### src/rtl/keypad_scan_fsm.sv
// Matrix keypad scanner: one-cold column sweep, ghost rejection, whole-frame debounce, one-entry key buffer popped by next.
// Keys land one cycle after a frame's last sample; a full buffer drops keys and sets overflow. Auto-repeat: KEYPAD_SCAN_REPEAT_EN.
module keypad_scan_fsm #(
  parameter int ROWS        = 4,
  parameter int COLS        = 4,
  parameter int SCAN_DIV    = 50000,
  parameter int DEBOUNCE    = 4,
  parameter int REPEAT_DLY  = 16,
  parameter int REPEAT_RATE = 4,
  localparam int KW = (ROWS * COLS > 1) ? $clog2(ROWS * COLS) : 1
) (
  input  logic            clk,
  input  logic            rst,
  input  logic            next,
  input  logic [ROWS-1:0] row,
  output logic [COLS-1:0] col,
  output logic [KW-1:0]   key_code,
  output logic            key_valid,
  output logic            overflow
);

  localparam int DW   = $clog2(SCAN_DIV);
  localparam int CIW  = (COLS > 1) ? $clog2(COLS) : 1;
  localparam int CW   = $clog2(DEBOUNCE + 1);

  if (ROWS < 1 || COLS < 1 || SCAN_DIV < 3 || DEBOUNCE < 1 || REPEAT_DLY < 1 || REPEAT_RATE < 1) begin : g_bad_cfg
    $error("keypad_scan_fsm: parameter out of range");
  end

  typedef enum logic [1:0] {IDLE, PRESS_DB, HELD, REL_DB} state_t;

  logic [ROWS-1:0] row_s1, row_s2;
  logic            run;
  logic [DW-1:0]   div_cnt;
  logic [CIW-1:0]  col_idx, col_nxt;
  logic [1:0]      acc_hits, col_hits, frame_hits;
  logic [KW-1:0]   acc_code, col_code, frame_code;
  logic            sample, frame_end, cand_vld;
  logic            emit;
  logic [KW-1:0]   emit_code;
  state_t          state;
  logic [KW-1:0]   code;
  logic [CW-1:0]   cnt;

`ifdef KEYPAD_SCAN_REPEAT_EN
  localparam int RMAX = (REPEAT_DLY > REPEAT_RATE) ? REPEAT_DLY : REPEAT_RATE;
  localparam int RW   = (RMAX > 1) ? $clog2(RMAX) : 1;
  // rep counts frames within the current phase: first the initial delay, then each repeat period
  logic [RW-1:0] rep;
  logic          rep_phase;
  logic          rep_hit;
  assign rep_hit = (rep == (rep_phase ? RW'(REPEAT_RATE - 1) : RW'(REPEAT_DLY - 1)));
`endif

  assign sample    = run && (div_cnt == DW'(SCAN_DIV - 1));
  assign frame_end = sample && (col_idx == CIW'(COLS - 1));
  assign col_nxt   = (col_idx == CIW'(COLS - 1)) ? '0 : col_idx + CIW'(1);
  assign cand_vld  = (frame_hits == 2'd1);

  // Pressed-bit tally saturates at 2 so any multi-key frame reads as "many"
  always_comb begin
    col_hits = 2'd0;
    col_code = '0;
    for (int r = 0; r < ROWS; r++) begin
      if (!row_s2[r]) begin
        col_hits = (col_hits == 2'd0) ? 2'd1 : 2'd2;
        col_code = KW'(r * COLS) + KW'(col_idx);
      end
    end
    frame_hits = acc_hits;
    frame_code = acc_code;
    if (col_hits != 2'd0) begin
      frame_hits = (acc_hits == 2'd0) ? col_hits : 2'd2;
      frame_code = col_code;
    end
  end

  always_comb begin
    emit      = 1'b0;
    emit_code = code;
    if (frame_end && cand_vld) begin
      case (state)
        IDLE: begin
          emit      = (DEBOUNCE <= 1);
          emit_code = frame_code;
        end
        PRESS_DB: emit = (frame_code == code) && (cnt == CW'(DEBOUNCE - 1));
`ifdef KEYPAD_SCAN_REPEAT_EN
        HELD: emit = rep_hit;
`endif
        default: emit = 1'b0;
      endcase
    end
  end

  always_ff @(posedge clk or posedge rst) begin
    if (rst) begin
      row_s1    <= '1;
      row_s2    <= '1;
      run       <= 1'b0;
      div_cnt   <= '0;
      col_idx   <= '0;
      col       <= '1;
      acc_hits  <= 2'd0;
      acc_code  <= '0;
      state     <= IDLE;
      code      <= '0;
      cnt       <= '0;
      key_code  <= '0;
      key_valid <= 1'b0;
      overflow  <= 1'b0;
`ifdef KEYPAD_SCAN_REPEAT_EN
      rep       <= '0;
      rep_phase <= 1'b0;
`endif
    end else begin
      row_s1 <= row;
      row_s2 <= row_s1;

      if (!run) begin
        run <= 1'b1;
        col <= ~COLS'(1);
      end else if (sample) begin
        div_cnt <= '0;
        col_idx <= col_nxt;
        col     <= ~(COLS'(1) << col_nxt);
        if (frame_end) begin
          acc_hits <= 2'd0;
          acc_code <= '0;
        end else begin
          acc_hits <= frame_hits;
          acc_code <= frame_code;
        end
      end else begin
        div_cnt <= div_cnt + DW'(1);
      end

      if (frame_end) begin
        case (state)
          IDLE: begin
            if (cand_vld) begin
              code <= frame_code;
              if (DEBOUNCE <= 1) begin
                state <= HELD;
                cnt   <= '0;
`ifdef KEYPAD_SCAN_REPEAT_EN
                rep       <= '0;
                rep_phase <= 1'b0;
`endif
              end else begin
                state <= PRESS_DB;
                cnt   <= CW'(1);
              end
            end
          end
          PRESS_DB: begin
            if (cand_vld && frame_code == code) begin
              if (cnt == CW'(DEBOUNCE - 1)) begin
                state <= HELD;
                cnt   <= '0;
`ifdef KEYPAD_SCAN_REPEAT_EN
                rep       <= '0;
                rep_phase <= 1'b0;
`endif
              end else begin
                cnt <= cnt + CW'(1);
              end
            end else begin
              state <= IDLE;
              cnt   <= '0;
            end
          end
          HELD: begin
            if (!cand_vld) begin
              state <= (DEBOUNCE <= 1) ? IDLE : REL_DB;
              cnt   <= (DEBOUNCE <= 1) ? '0 : CW'(1);
            end
`ifdef KEYPAD_SCAN_REPEAT_EN
            else if (rep_hit) begin
              rep       <= '0;
              rep_phase <= 1'b1;
            end else begin
              rep <= rep + RW'(1);
            end
`endif
          end
          REL_DB: begin
            if (!cand_vld) begin
              if (cnt == CW'(DEBOUNCE - 1)) begin
                state <= IDLE;
                cnt   <= '0;
              end else begin
                cnt <= cnt + CW'(1);
              end
            end else begin
              // Repeat counter is left untouched so a bounce back to HELD resumes it
              state <= (frame_code == code) ? HELD : IDLE;
              cnt   <= '0;
            end
          end
          default: state <= IDLE;
        endcase
      end

      if (emit && (!key_valid || next)) begin
        key_code  <= emit_code;
        key_valid <= 1'b1;
        overflow  <= 1'b0;
      end else if (emit) begin
        overflow <= 1'b1;
      end else if (next && key_valid) begin
        key_valid <= 1'b0;
        overflow  <= 1'b0;
      end
    end
  end

endmodule

### config.mk
export PLATFORM = ihp-sg13g2
export DESIGN_NAME = keypad_scan_fsm
export DESIGN_NICKNAME = d
export VERILOG_FILES = /design/src/rtl/keypad_scan_fsm.sv
export SDC_FILE = /design/constraint.sdc
export NUM_CORES = 1
export LEC_CHECK = 0
export CAP_MARGIN = 10
export CELL_PAD_IN_SITES_DETAIL_PLACEMENT = 0
export CELL_PAD_IN_SITES_GLOBAL_PLACEMENT = 2
export CORE_AREA = 18 18 145 148
export CTS_CLUSTER_SIZE = 8
export DETAILED_ROUTE_END_ITERATION = 10
export DIE_AREA = 0 0 163 166
export DONT_BUFFER_PORTS = 1
export PLACE_DENSITY = 0.64
export SETUP_SLACK_MARGIN = 0.5
export SLEW_MARGIN = 20
export SYNTH_ARGS = -nofsm -noshare
export SYNTH_HDL_FRONTEND = slang
export SYNTH_SLANG_ARGS = --single-unit
### constraint.sdc
create_clock -name clk -period 1.7 [get_ports clk]
set_clock_uncertainty 0.05 [all_clocks]
set_input_delay 0 -clock clk [delete_from_list [all_inputs] [get_ports clk]]
set_output_delay 0 -clock clk [all_outputs]
set_load 0.005 [all_outputs]
==> results of run 1 <==
[per-layer routing]
metal / global-route usage (%) / share of wire, %
Metal4: 0 / 1.8
Metal2: 10.3 / 55
Metal3: 6.72 / 43
Metal5: 0 / 0
[synthesized netlist by cell type]
library cell / n / area, um2
buf_8: 2 / 47.2
and4_1: 5 / 72.6
or3_1: 1 / 12.7
nand2b_1: 7 / 63.5
nand3_1: 14 / 127
nor2b_1: 4 / 36.3
tiehi: 1 / 7.26
buf_1: 6 / 43.5
nor3_1: 6 / 54.4
or2_1: 6 / 54.4
and2_1: 7 / 63.5
xnor2_1: 12 / 174
nor4_2: 1 / 21.8
nand4_1: 10 / 109
nor3_2: 1 / 16.3
o21ai_1: 20 / 181
nor4_1: 4 / 43.5
buf_4: 2 / 29.0
buf_2: 2 / 18.1
a22oi_1: 2 / 21.7
xor2_1: 9 / 131
a221oi_1: 5 / 72.6
nor2_2: 1 / 10.9
inv_1: 18 / 98.0
or4_1: 1 / 14.5
dfrbpq_1: 52 / 2550
a21o_1: 3 / 38.1
a21oi_1: 7 / 63.5
nor2b_2: 1 / 12.7
nor2_1: 18 / 131
mux2_1: 15 / 272
nand2_1: 22 / 160
and3_1: 1 / 12.7
[layout make-up]
class / count / area share, %
sequential: 52 / 44.5
multi-input combinational: 183 / 36.0
timing repair buffer: 81 / 14.7
clock buffer: 11 / 2.52
inverter: 18 / 1.70
clock inverter: 4 / 0.377
tie: 1 / 0.126
[power by group through the flow]
| stage | Clock, mW | Sequential, mW | Combinational [mW] |
|---|---|---|---|
| 2_1_floorplan | 0 | 1.82 | 0.118 |
| 3_3_place_gp | 0 | 1.84 | 0.137 |
| 3_5_place_dp | 0 | 1.84 | 0.138 |
| 5_1_grt | 0.560 | 1.81 | 0.247 |
| 6_report | 0.486 | 1.81 | 0.223 |
| 4_1_cts | 0.509 | 1.80 | 0.195 |
[placed cells by master, fill, tap and decap left out, drive strengths merged]
master	synthesis	layout
inv	18	22
or4	1	1
tiehi	1	1
a221oi	5	5
nor2	19	19
a21oi	7	7
dlygate4sd3	0	6
dfrbpq	52	52
and4	5	5
and3	1	1
buf	12	86
or3	1	1
xor2	9	9
a22oi	2	2
nor4	5	5
nand3	14	14
mux2	15	15
nor3	7	7
or2	6	6
and2	7	7
nand2	22	22
nand2b	7	7
nand4	10	10
nor2b	5	5
a21o	3	3
xnor2	12	12
o21ai	20	20
[cell families (layout without fill, tap and decap cells)]
family | count (synthesis) | after routing | share of synthesized area [%]
buffers and inverters | 30 | 114 | 4.95
xor gates and xnor gates | 21 | 21 | 6.40
DFF | 52 | 52 | 53.5
and+or+nand+nor | 110 | 110 | 21.3
other | 1 | 1 | 0.152
AOI/OAI and AO/OA | 37 | 37 | 7.93
muxes | 15 | 15 | 5.72
[worst paths after layout]
path | start | end | slack, ns | cells past startpoint
max in group asynchronous | rst | row_s1[2]$_DFF_PP1_ | 0.74 | 4
worst min-delay path | row[3] | row_s1[3]$_DFF_PP1_ | 0.11 | 2
worst min register to register | row_s1[2]$_DFF_PP1_ | row_s2[2]$_DFF_PP1_ | 0.14 | 0
min in group asynchronous | rst | div_cnt[0]$_DFFE_PP0P_ | 0.31 | 2
worst max-delay path | row_s2[2]$_DFF_PP1_ | key_code[1]$_DFFE_PP0P_ | 0.26 | 8
worst max register to register | row_s2[2]$_DFF_PP1_ | key_code[1]$_DFFE_PP0P_ | 0.26 | 8
[per-stage QoR]
step,instances,hold slack (ns),total power [mW]
finish,350,0.115,2.51
floorplan,266,0.000838,1.94
CTS,333,0.0980,2.51
global placement,279,0.00138,1.98
detailed placement,279,0.00338,1.98
global route,350,0.0875,2.62
[what timing repair did]
item,CTS,global route
gates resized for setup,31,29
setup buffers,33,17
endpoints found under the hold margin,9,0
hold buffers,6,0
setup endpoints to repair,33,37
pin swaps,21,16
[critical path: stages, from the launching register on]
cell and delay (ns):
dfrbpq_2 0.21, buf_1 0.09, nor4_2 0.16, nand3_1 0.16, nand4_1 0.11, nor2b_2 0.15
nand4_1 0.12, buf_2 0.13, mux2_1 0.13
[sequential cells by signal, indices dropped and copies added (netlist names)]
signal / cells
div_cnt: 16
acc_code: 4
code: 4
col: 4
key_code: 4
row_s1: 4
row_s2: 4
cnt: 3
acc_hits: 2
col_idx: 2
state: 2
key_valid: 1
overflow: 1
run: 1
==> results.md, run 1 <==
- Wire per inst: 23.6 um
- ANT nets after route: 0
- Sw Share: 16.9%
- Routability congestion estimate from global placement: 0.446
- Synth warnings: 1
- Die width: 163 um
- Row cnt: 34
- Fin crit period: 1.44 ns
- Drt first pass iters: 6
- Overflow after GRT: 0
- Root buf cell: buf_4
- Latest clock arrival within the worst-skew pair: 0.24 ns
- Post-route core utilization: 35.4%
- Mapped Avg Cell Area: 17.9 um2
- Fmax: 0.695 GHz
- Sequential share of the synthesized area: 53.5%
- Clock network fraction of total power: 19.3%
- Core area: 0.0163 mm2
- Vias: 2125
- WL Metal4: 149 um
- #FFs+latches synth: 52
- Status: finished clean
- Reg power frac: 71.8%
- CTS tree: built
- DRT iter0 DRCs: 89
- Storage element area: 0.00257 mm2
- Metal2 wire length: 4.54 mm
- Fin Setup TNS: 0 ns
- IO buf count: 0
- Final period util: 84.6%
- Global-route wire length before repair: 13.1 mm
- Startpoint Class: flip-flop
- DP Area: 0.00482 mm2
- Crit Path Max Fanout: 6
- Unrepaired setup endpoints after global routing: true
- Starting Density: 29.2%
- Die Y: 166 um
- CP required: 1.77 ns
- Pwr Density: 436 mW/mm2
- Switching pwr: 426 uW
- Post-Syn Area: 0.00476 mm2
- Combinational share of power: 8.9%
- Multi-input gate area: 0.00208 mm2
- Post-route cell area: 0.00577 mm2
- Max-cap check violation count: 0
- Setup WS pre-CTS: 0.133 ns
- IO Count: 17
- Cell variety after synth: 33
- Cells after Synth: 266
- DR vias/cell: 6.07
- Pint: 2.09 mW
- Layout cell share with drive strength beyond 1: 19.7%
- Bufs on Longest Clock Path: 2
- Slew Limit Fails: 0
- Fill count: 1066
- CP Capture Type: flip-flop
- Die area: 0.0271 mm2
- Critical Path AT: 1.51 ns
- Metal3 wire length: 3.56 mm
- Tot GR Track Use: 4.16%
- Total wire length: 8.25 mm
- Tightest Hold Check Type: input pin to flip-flop
- Layout area overhead: 21.2%
- Hpwl dp: 5.60 mm
- Clk pin slew, worst setup/hold paths: 0.05 ns
- VDD IR max: 4.06 mV
- Antenna violations before repair: 0
- Critical path class: flip-flop to flip-flop
- Tap cells: 0
- # diodes: 0
- Static Leak: 684 nW
- H-tree levels: 3
- Final setup fails: 0
- Fin. Hold Viols: 0
- Largest net degree at the start of global routing: 9
- Worst-Margin Slew: 0.262 ns
- Post-Syn Nets: 273
- Slew margin rel.: 89.6%
- CTS Buf Count: 9
- Nets@finish: 353
- Vias in the first global route: 2170
- Max-fanout violation count: 0
- Final WS setup: 0.261 ns
- # DRC: 0
- Clock sinks: 52
No activity file was read; power rests on OpenSTA's default activity.
==> inputs of run 2 (changes only) <==
Settings changed: ABC_AREA set to 1, CORE_AREA 18 18 145 148 to 18 18 143 146, DIE_AREA 0 0 163 166 to 0 0 161 164, PLACE_DENSITY 0.64 to 0.68.
Clock period 1.7 ns to 1.3 ns, I/O delays scaled along.
==> results.md, run 2 <==
- Routability congestion estimate from global placement: 0.454 (+1.6%)
- Critical path class: flip-flop to flip-flop
- Core area: 0.0155 mm2 (-4.8%)
- Final setup fails: 11 (+11)
- Total wire length: 8.78 mm (+6.5%)
- Tot GR Track Use: 4.69% (+0.53 points)
- Final period util: 106% (+21 points)
- Cell variety after synth: 26 (-21%)
- Wire per inst: 21.1 um (-11%)
- WL Metal4: 217 um (+46%)
- CTS tree: built
- Final WS setup: -0.0780 ns (-0.339 ns)
- Drt first pass iters: 4 (-2)
- Post-route cell area: 0.00599 mm2 (+3.9%)
- Vias in the first global route: 2355 (+8.5%)
- Nets@finish: 420 (+19%)
- FF-to-FF setup slack: -0.08 ns (-0.34 ns)
- Critical path's most frequent cell: nand2_2
- Multi-input gate area: 0.00195 mm2 (-6.0%)
- Fin crit period: 1.38 ns (-0.0606 ns)
- Cell taking the most area after synthesis: dfrbpq_1
- IO Count: 17 (unchanged)
- Static Leak: 616 nW (-9.9%)
- Antenna violations before repair: 0 (unchanged)
- Row cnt: 33 (-2.9%)
- Global-route wire length before repair: 14.0 mm (+6.6%)
- Die Y: 164 um (-1.2%)
- DRT iter0 DRCs: 61 (-31%)
- Reg with most FFs: div_cnt
- Overflow after GRT: 0 (unchanged)
- Critical Path AT: 1.46 ns (-0.05 ns)
- Crit-path cells: nor2_2, nand2_2, nand2_2, nor2b_2, nand2_2, nor3_2, buf_2, buf_8, nand3_1, nand2_2, nand2_1, nand2_1
- Vias: 2254 (+6.1%)
- Die width: 161 um (-1.2%)
- Status: complete, but fails checks
- Metal3 wire length: 3.51 mm (-1.3%)
- Clock sinks: 52 (unchanged)
- Setup crit end: key_code[2]$_DFFE_PP0P_
- Top cell type's share of synthesized area: 55.9% (+2.4 points)
- Startpoint Class: flip-flop
- VDD IR max: 6.60 mV (+63%)
- Slew Limit Fails: 0 (unchanged)
- Post-Syn Area: 0.00455 mm2 (-4.3%)
- Clk pin slew, worst setup/hold paths: 0.05 ns (about the same)
- Starting Density: 29.4% (+0.13 points)
- Sequential share of the synthesized area: 55.9% (+2.4 points)
- Synth cell count leaders: nand2_1, dfrbpq_1, inv_1
- FF-to-FF Start: row_s2[0]$_DFF_PP1_
- # DRC: 0 (unchanged)
- # diodes: 0 (unchanged)
- Setup crit start: row_s2[0]$_DFF_PP1_
- Metal2 wire length: 5.06 mm (+11%)
- Reg2Reg Depth: 12 (+4)
- CP required: 1.38 ns (-0.39 ns)
- Fill count: 1020 (-4.3%)
- Post-route core utilization: 38.6% (+3.2 points)
- Tap cells: 0 (unchanged)
- Largest net degree at the start of global routing: 9 (unchanged)
- DR vias/cell: 5.41 (-11%)
- Commonest non-fill, non-tap cell in the layout: buf_1
- Most frequent cell after synthesis: nand2_1
- ANT nets after route: 0 (unchanged)
- Post-Syn Nets: 298 (+9.2%)
- Hpwl dp: 6.37 mm (+14%)
- Crit Path Max Fanout: 6 (unchanged)
- Layout area overhead: 31.6%
- CTS Buf Count: 9 (unchanged)
- Mapped Avg Cell Area: 15.6 um2 (-13%)
- #FFs+latches synth: 52 (unchanged)
- CP Capture Type: flip-flop
- Crit-path max cell delay: 0.19 ns (-0.02 ns)
- Tightest Hold Check Type: input pin to asynchronous set/reset pin
- Root buf cell: buf_4
- Unrepaired setup endpoints after global routing: true
- Bufs on Longest Clock Path: 2 (unchanged)
- Synth warnings: 1 (unchanged)
- Worst-Margin Slew: 0.238 ns (-0.0239 ns)
- Fmax: 0.726 GHz (+4.4%)
- Storage element area: 0.00256 mm2 (-0.28%)
- Max-cap check violation count: 0 (unchanged)
- IO buf count: 0 (unchanged)
- DP Area: 0.00515 mm2 (+6.7%)
- Failing checks: setup timing
- Slew margin rel.: 90.5% (+0.95 points)
- Max-fanout violation count: 0 (unchanged)
- Pwr Density: 571 mW/mm2 (+31%)
- Ys flop type: dfrbpq_1
- Largest register FFs: 16 (unchanged)
- Top cells by area, synth: dfrbpq_1, nand2_1, nand3_1
- Die area: 0.0264 mm2 (-2.4%)
- H-tree levels: 3 (unchanged)
- Fin. Hold Viols: 0 (unchanged)
- Slowest-stage cell, CP: dfrbpq_2
- Final total power: 3.42 mW (+36%)
- Cells after Synth: 291 (+9.4%)
- Most frequent cells in the layout: buf_1, nand2_1, dfrbpq_1, inv_1, nand3_1
- Reg-to-Reg End: key_code[2]$_DFFE_PP0P_
- Latest clock arrival within the worst-skew pair: 0.25 ns (about the same)
- Layout cell share with drive strength beyond 1: 24.5% (+4.7 points)
run 2: metrics by stage:
| step | std cells | hold WS [ns] | TNS, ns | setup WS [ns] |
|---|---|---|---|---|
| detailed placement | 361 | 0.00414 | -0.655 | -0.0807 |
| global placement | 361 | 0.00352 | -0.592 | -0.0708 |
| global route | 417 | 0.0174 | -3.27 | -0.221 |
| CTS | 407 | -0.141 | -0.650 | -0.0859 |
| finish | 417 | 0.00736 | -0.581 | -0.0780 |
| floorplan | 291 | 0.000838 | 0 | 0.00151 |
run 2: per-layer routing:
| layer | vias up | track usage (%) | part of all wire (%) |
|---|---|---|---|
| Metal1 | 1231 | - | - |
| Metal2 | 985 | 12.4 | 58 |
| Metal3 | 38 | 7.03 | 40 |
| Metal4 | 0 | 0.0882 | 2.5 |
| Metal5 | - | 0 | 0 |
run 2: logic make-up after synthesis:
| kind of cell | count (synthesis) | share of synthesized area (%) |
|---|---|---|
| DFF | 52 | 55.9 |
| AOI/OAI and AO/OA | 24 | 4.94 |
| buffers and inverters | 44 | 5.42 |
| xor gates and xnor gates | 11 | 3.51 |
| other | 1 | 0.159 |
| and+or+nand+nor | 159 | 30.0 |
run 2: layout make-up:
class | instances | share of cell area [%]
tie cells | 1 | 0.121
repair buffers | 114 | 17.8
clock inverters | 4 | 0.363
inverters | 41 | 4.00
flip-flops and latches | 52 | 42.7
multi-input cells | 194 | 32.6
clock buffers | 11 | 2.42
run 2: power breakdown:
group          total (mW)  internal (mW)  switching (mW)
Combinational       0.427          0.197           0.230
Sequential           2.35           2.31          0.0388
Clock               0.650          0.282           0.367
Total                3.42           2.79           0.636
run 2: worst min path at each step:
stage               slack [ns]                    to  depth (start not counted)   start
CTS                      -0.14  overflow$_DFFE_PP0P_                          3    next
floorplan               0.0008   row_s1[0]$_DFF_PP1_                          1  row[0]
finish                   0.007  state[1]$_DFFE_PP0P_                          2     rst
detailed placement       0.004   row_s1[1]$_DFF_PP1_                          1  row[1]
global route              0.02  state[1]$_DFFE_PP0P_                          2     rst
global placement         0.004   row_s1[1]$_DFF_PP1_                          1  row[1]
run 2: worst max-delay path, delay by kind of cell (launching register included):
kind                   cells  cell delay, ns
and+or+nand+nor           10            0.82
buffers and inverters      2            0.21
DFF                        1            0.19
run 2: timing repair:
item                                   CTS  global route
pin swaps                               26            20
setup buffers                           26             8
endpoints found under the hold margin    8             5
hold buffers                             5             2
resized for setup                       38            25
setup endpoints to repair               43            42
==> inputs of run 3 (changes only) <==
Settings changed: ABC_AREA 1 to not set, BUFFER_PORTS_ARGS set to -buffer_cell sg13g2_buf_2, CORE_AREA 18 18 143 146 to 18 18 145 148, DIE_AREA 0 0 161 164 to 0 0 163 166, DONT_BUFFER_PORTS 1 to not set.
==> results.md, run 3 (synthesis results as in run 1) <==
- Clock sinks: 52 (unchanged)
- Root buf cell: buf_4
- VDD IR max: 6.99 mV (+5.9%)
- Core area: 0.0163 mm2 (+5.0%)
- Fin Setup TNS: -0.865 ns (-0.284 ns)
- Layout cell share with drive strength beyond 1: 26.4% (+1.9 points)
- Latest clock arrival within the worst-skew pair: 0.25 ns (about the same)
- Die Y: 166 um (+1.2%)
- Wire per inst: 21.2 um (+0.51%)
- Worst-Margin Slew: 0.250 ns (+0.0120 ns)
- Failing checks: setup timing
- Pwr Density: 509 mW/mm2 (-11%)
- Metal3 wire length: 3.56 mm (+1.6%)
- Die width: 163 um (+1.2%)
- Vias in the first global route: 2332 (-0.98%)
- Critical path's most frequent cell: nand4_1
- Crit Path Max Fanout: 4 (-2)
- Metal2 wire length: 5.14 mm (+1.6%)
- Row cnt: 34 (+3.0%)
- Max-cap check violation count: 0 (unchanged)
- Nets@finish: 419 (-0.24%)
- Starting Density: 29.2% (-0.13 points)
- Crit-path max cell delay: 0.21 ns (+0.02 ns)
- Final period util: 107% (+1.4 points)
- Largest net degree at the start of global routing: 9 (unchanged)
- DRT iter0 DRCs: 117 (+92%)
- Largest register FFs: 16 (unchanged)
- Bufs on Longest Clock Path: 2 (unchanged)
- Placed Cells incl. Taps: 346 (-4.2%)
- Unrepaired setup endpoints after global routing: true
- CTS tree: built
- H-tree levels: 3 (unchanged)
- Overflow after GRT: 0 (unchanged)
- Tap cells: 0 (unchanged)
- Tot GR Track Use: 4.51% (-0.18 points)
- WHS: 0.0942 ns (+0.0869 ns)
- CP required: 1.37 ns (about the same)
- Max-fanout violation count: 0 (unchanged)
- Drt first pass iters: 4 (unchanged)
- Critical Path AT: 1.47 ns (about the same)
- Layout area overhead: 38.5%
- Final setup fails: 18 (+7)
- Slew margin rel.: 90.0% (-0.48 points)
- Commonest non-fill, non-tap cell in the layout: buf_1
- Final WS setup: -0.0956 ns (-0.0176 ns)
- Routability congestion estimate from global placement: 0.448 (-1.1%)
- Buf/Inv on CP: 2 (unchanged)
- Critical path class: flip-flop to flip-flop
- Startpoint Class: flip-flop
- # DRC: 0 (unchanged)
- Most frequent cells in the layout: buf_1, dfrbpq_1, buf_2, inv_1, o21ai_1
- Hpwl dp: 6.09 mm (-4.4%)
- Reg with most FFs: div_cnt
- Fin. Hold Viols: 0 (unchanged)
- Die area: 0.0271 mm2 (+2.5%)
- Fmax: 0.717 GHz (-1.3%)
- Fin crit period: 1.40 ns (+0.0176 ns)
- IO buf count: 16 (+16)
- Antenna violations before repair: 0 (unchanged)
- ANT nets after route: 0 (unchanged)
- WL Metal4: 127 um (-41%)
- Status: complete, but fails checks
- Crit-path cells: buf_8, nor4_2, nand3_1, nand4_1, nor2b_2, nand4_1, buf_4, mux2_1
- Slowest-stage cell, CP: dfrbpq_2
- Total wire length: 8.83 mm (+0.51%)
- IO Count: 17 (unchanged)
- Slew Limit Fails: 0 (unchanged)
- Clk pin slew, worst setup/hold paths: 0.05 ns (about the same)
- CP Capture Type: flip-flop
- # diodes: 0 (unchanged)
- CTS Buf Count: 9 (unchanged)
- Vias: 2307 (+2.4%)
- Tightest Hold Check Type: input pin to asynchronous set/reset pin
- Global-route wire length before repair: 14.2 mm (+1.8%)
- Static Leak: 646 nW (+4.9%)
- DR vias/cell: 5.53 (+2.4%)
- Post-route core utilization: 40.5% (+1.9 points)
- CP top delay family: simple AND/OR/NAND/NOR gates
- Finished Layout Cells: 417 (unchanged)
==> run 3: changes by cell type in the layout (fill, tap and decap cells not counted), moves of 6 or more <==
cell,delta
nand2_1,-33
o21ai_1,+11
xor2_1,+7
nand3_1,-20
or2_1,+6
a21oi_1,-6
buf_8,+8
buf_2,+17
nand2_2,-13
nor3_2,-6
mux2_1,+15
inv_1,-17
==> run 3: metrics by stage <==
stage / instance area [um2] / setup WS, ns / power (mW)
after floorplan: 4870 / -0.161 / 2.55
after global placement: 5410 / -0.120 / 2.66
after detailed placement: 5410 / -0.133 / 2.67
after CTS: 6230 / -0.0733 / 3.36
after global routing: 6600 / -0.181 / 3.49
final: 6600 / -0.0956 / 3.36
==> run 3: final timing paths <==
| path | from | to | slack, ns | cells past startpoint |
|---|---|---|---|---|
| max in group asynchronous | rst | state[0]$_DFFE_PP0P_ | 0.81 | 3 |
| max | row_s2[2]$_DFF_PP1_ | key_code[1]$_DFFE_PP0P_ | -0.1 | 8 |
| max reg2reg | row_s2[2]$_DFF_PP1_ | key_code[1]$_DFFE_PP0P_ | -0.1 | 8 |
| min | rst | acc_hits[1]$_DFFE_PP0P_ | 0.09 | 3 |
| min in group clk | row_s1[3]$_DFF_PP1_ | row_s2[3]$_DFF_PP1_ | 0.15 | 0 |
| min reg2reg | row_s1[3]$_DFF_PP1_ | row_s2[3]$_DFF_PP1_ | 0.15 | 0 |
==> run 3: where the power goes <==
part	switching, mW	internal (mW)	total [mW]
clock network	0.352	0.290	0.643
registers	0.0364	2.31	2.34
logic	0.187	0.187	0.374
==> run 3: worst reg2reg max path, delay by kind of cell (launching register included) <==
| family | cells | stage delay [ns] |
|---|---|---|
| buffers and inverters | 2 | 0.20 |
| flip-flops | 1 | 0.21 |
| multiplexers | 1 | 0.13 |
| AND/OR/NAND/NOR | 5 | 0.69 |
==> run 3: area by class of cell <==
type / instances / area (um2)
inverters: 18 / 99.8
fillers: 1013 / 9690
flip-flops and latches: 52 / 2560
multi-input cells: 183 / 2120
clock buffers: 12 / 152
clock inverters: 4 / 21.8
tie cells: 1 / 7.26
repair buffers: 147 / 1630
==> run 3: per-layer routing <==
metal / GRT usage, % / up-vias / share of wire, %
Metal1: - / 1262 / -
Metal2: 11.8 / 1017 / 58
Metal3: 6.72 / 28 / 40
Metal4: 0 / 0 / 1.4
Metal5: 0 / - / 0
==> run 3: repair_timing <==
action / in CTS / in global routing
endpoints found under the setup margin: 43 / 41
setup buffers: 24 / 25
pin swaps: 26 / 20
hold buffers: 6 / 0
resized for setup: 52 / 25
hold endpoints to repair: 7 / 0
gates cloned: 0 / 0
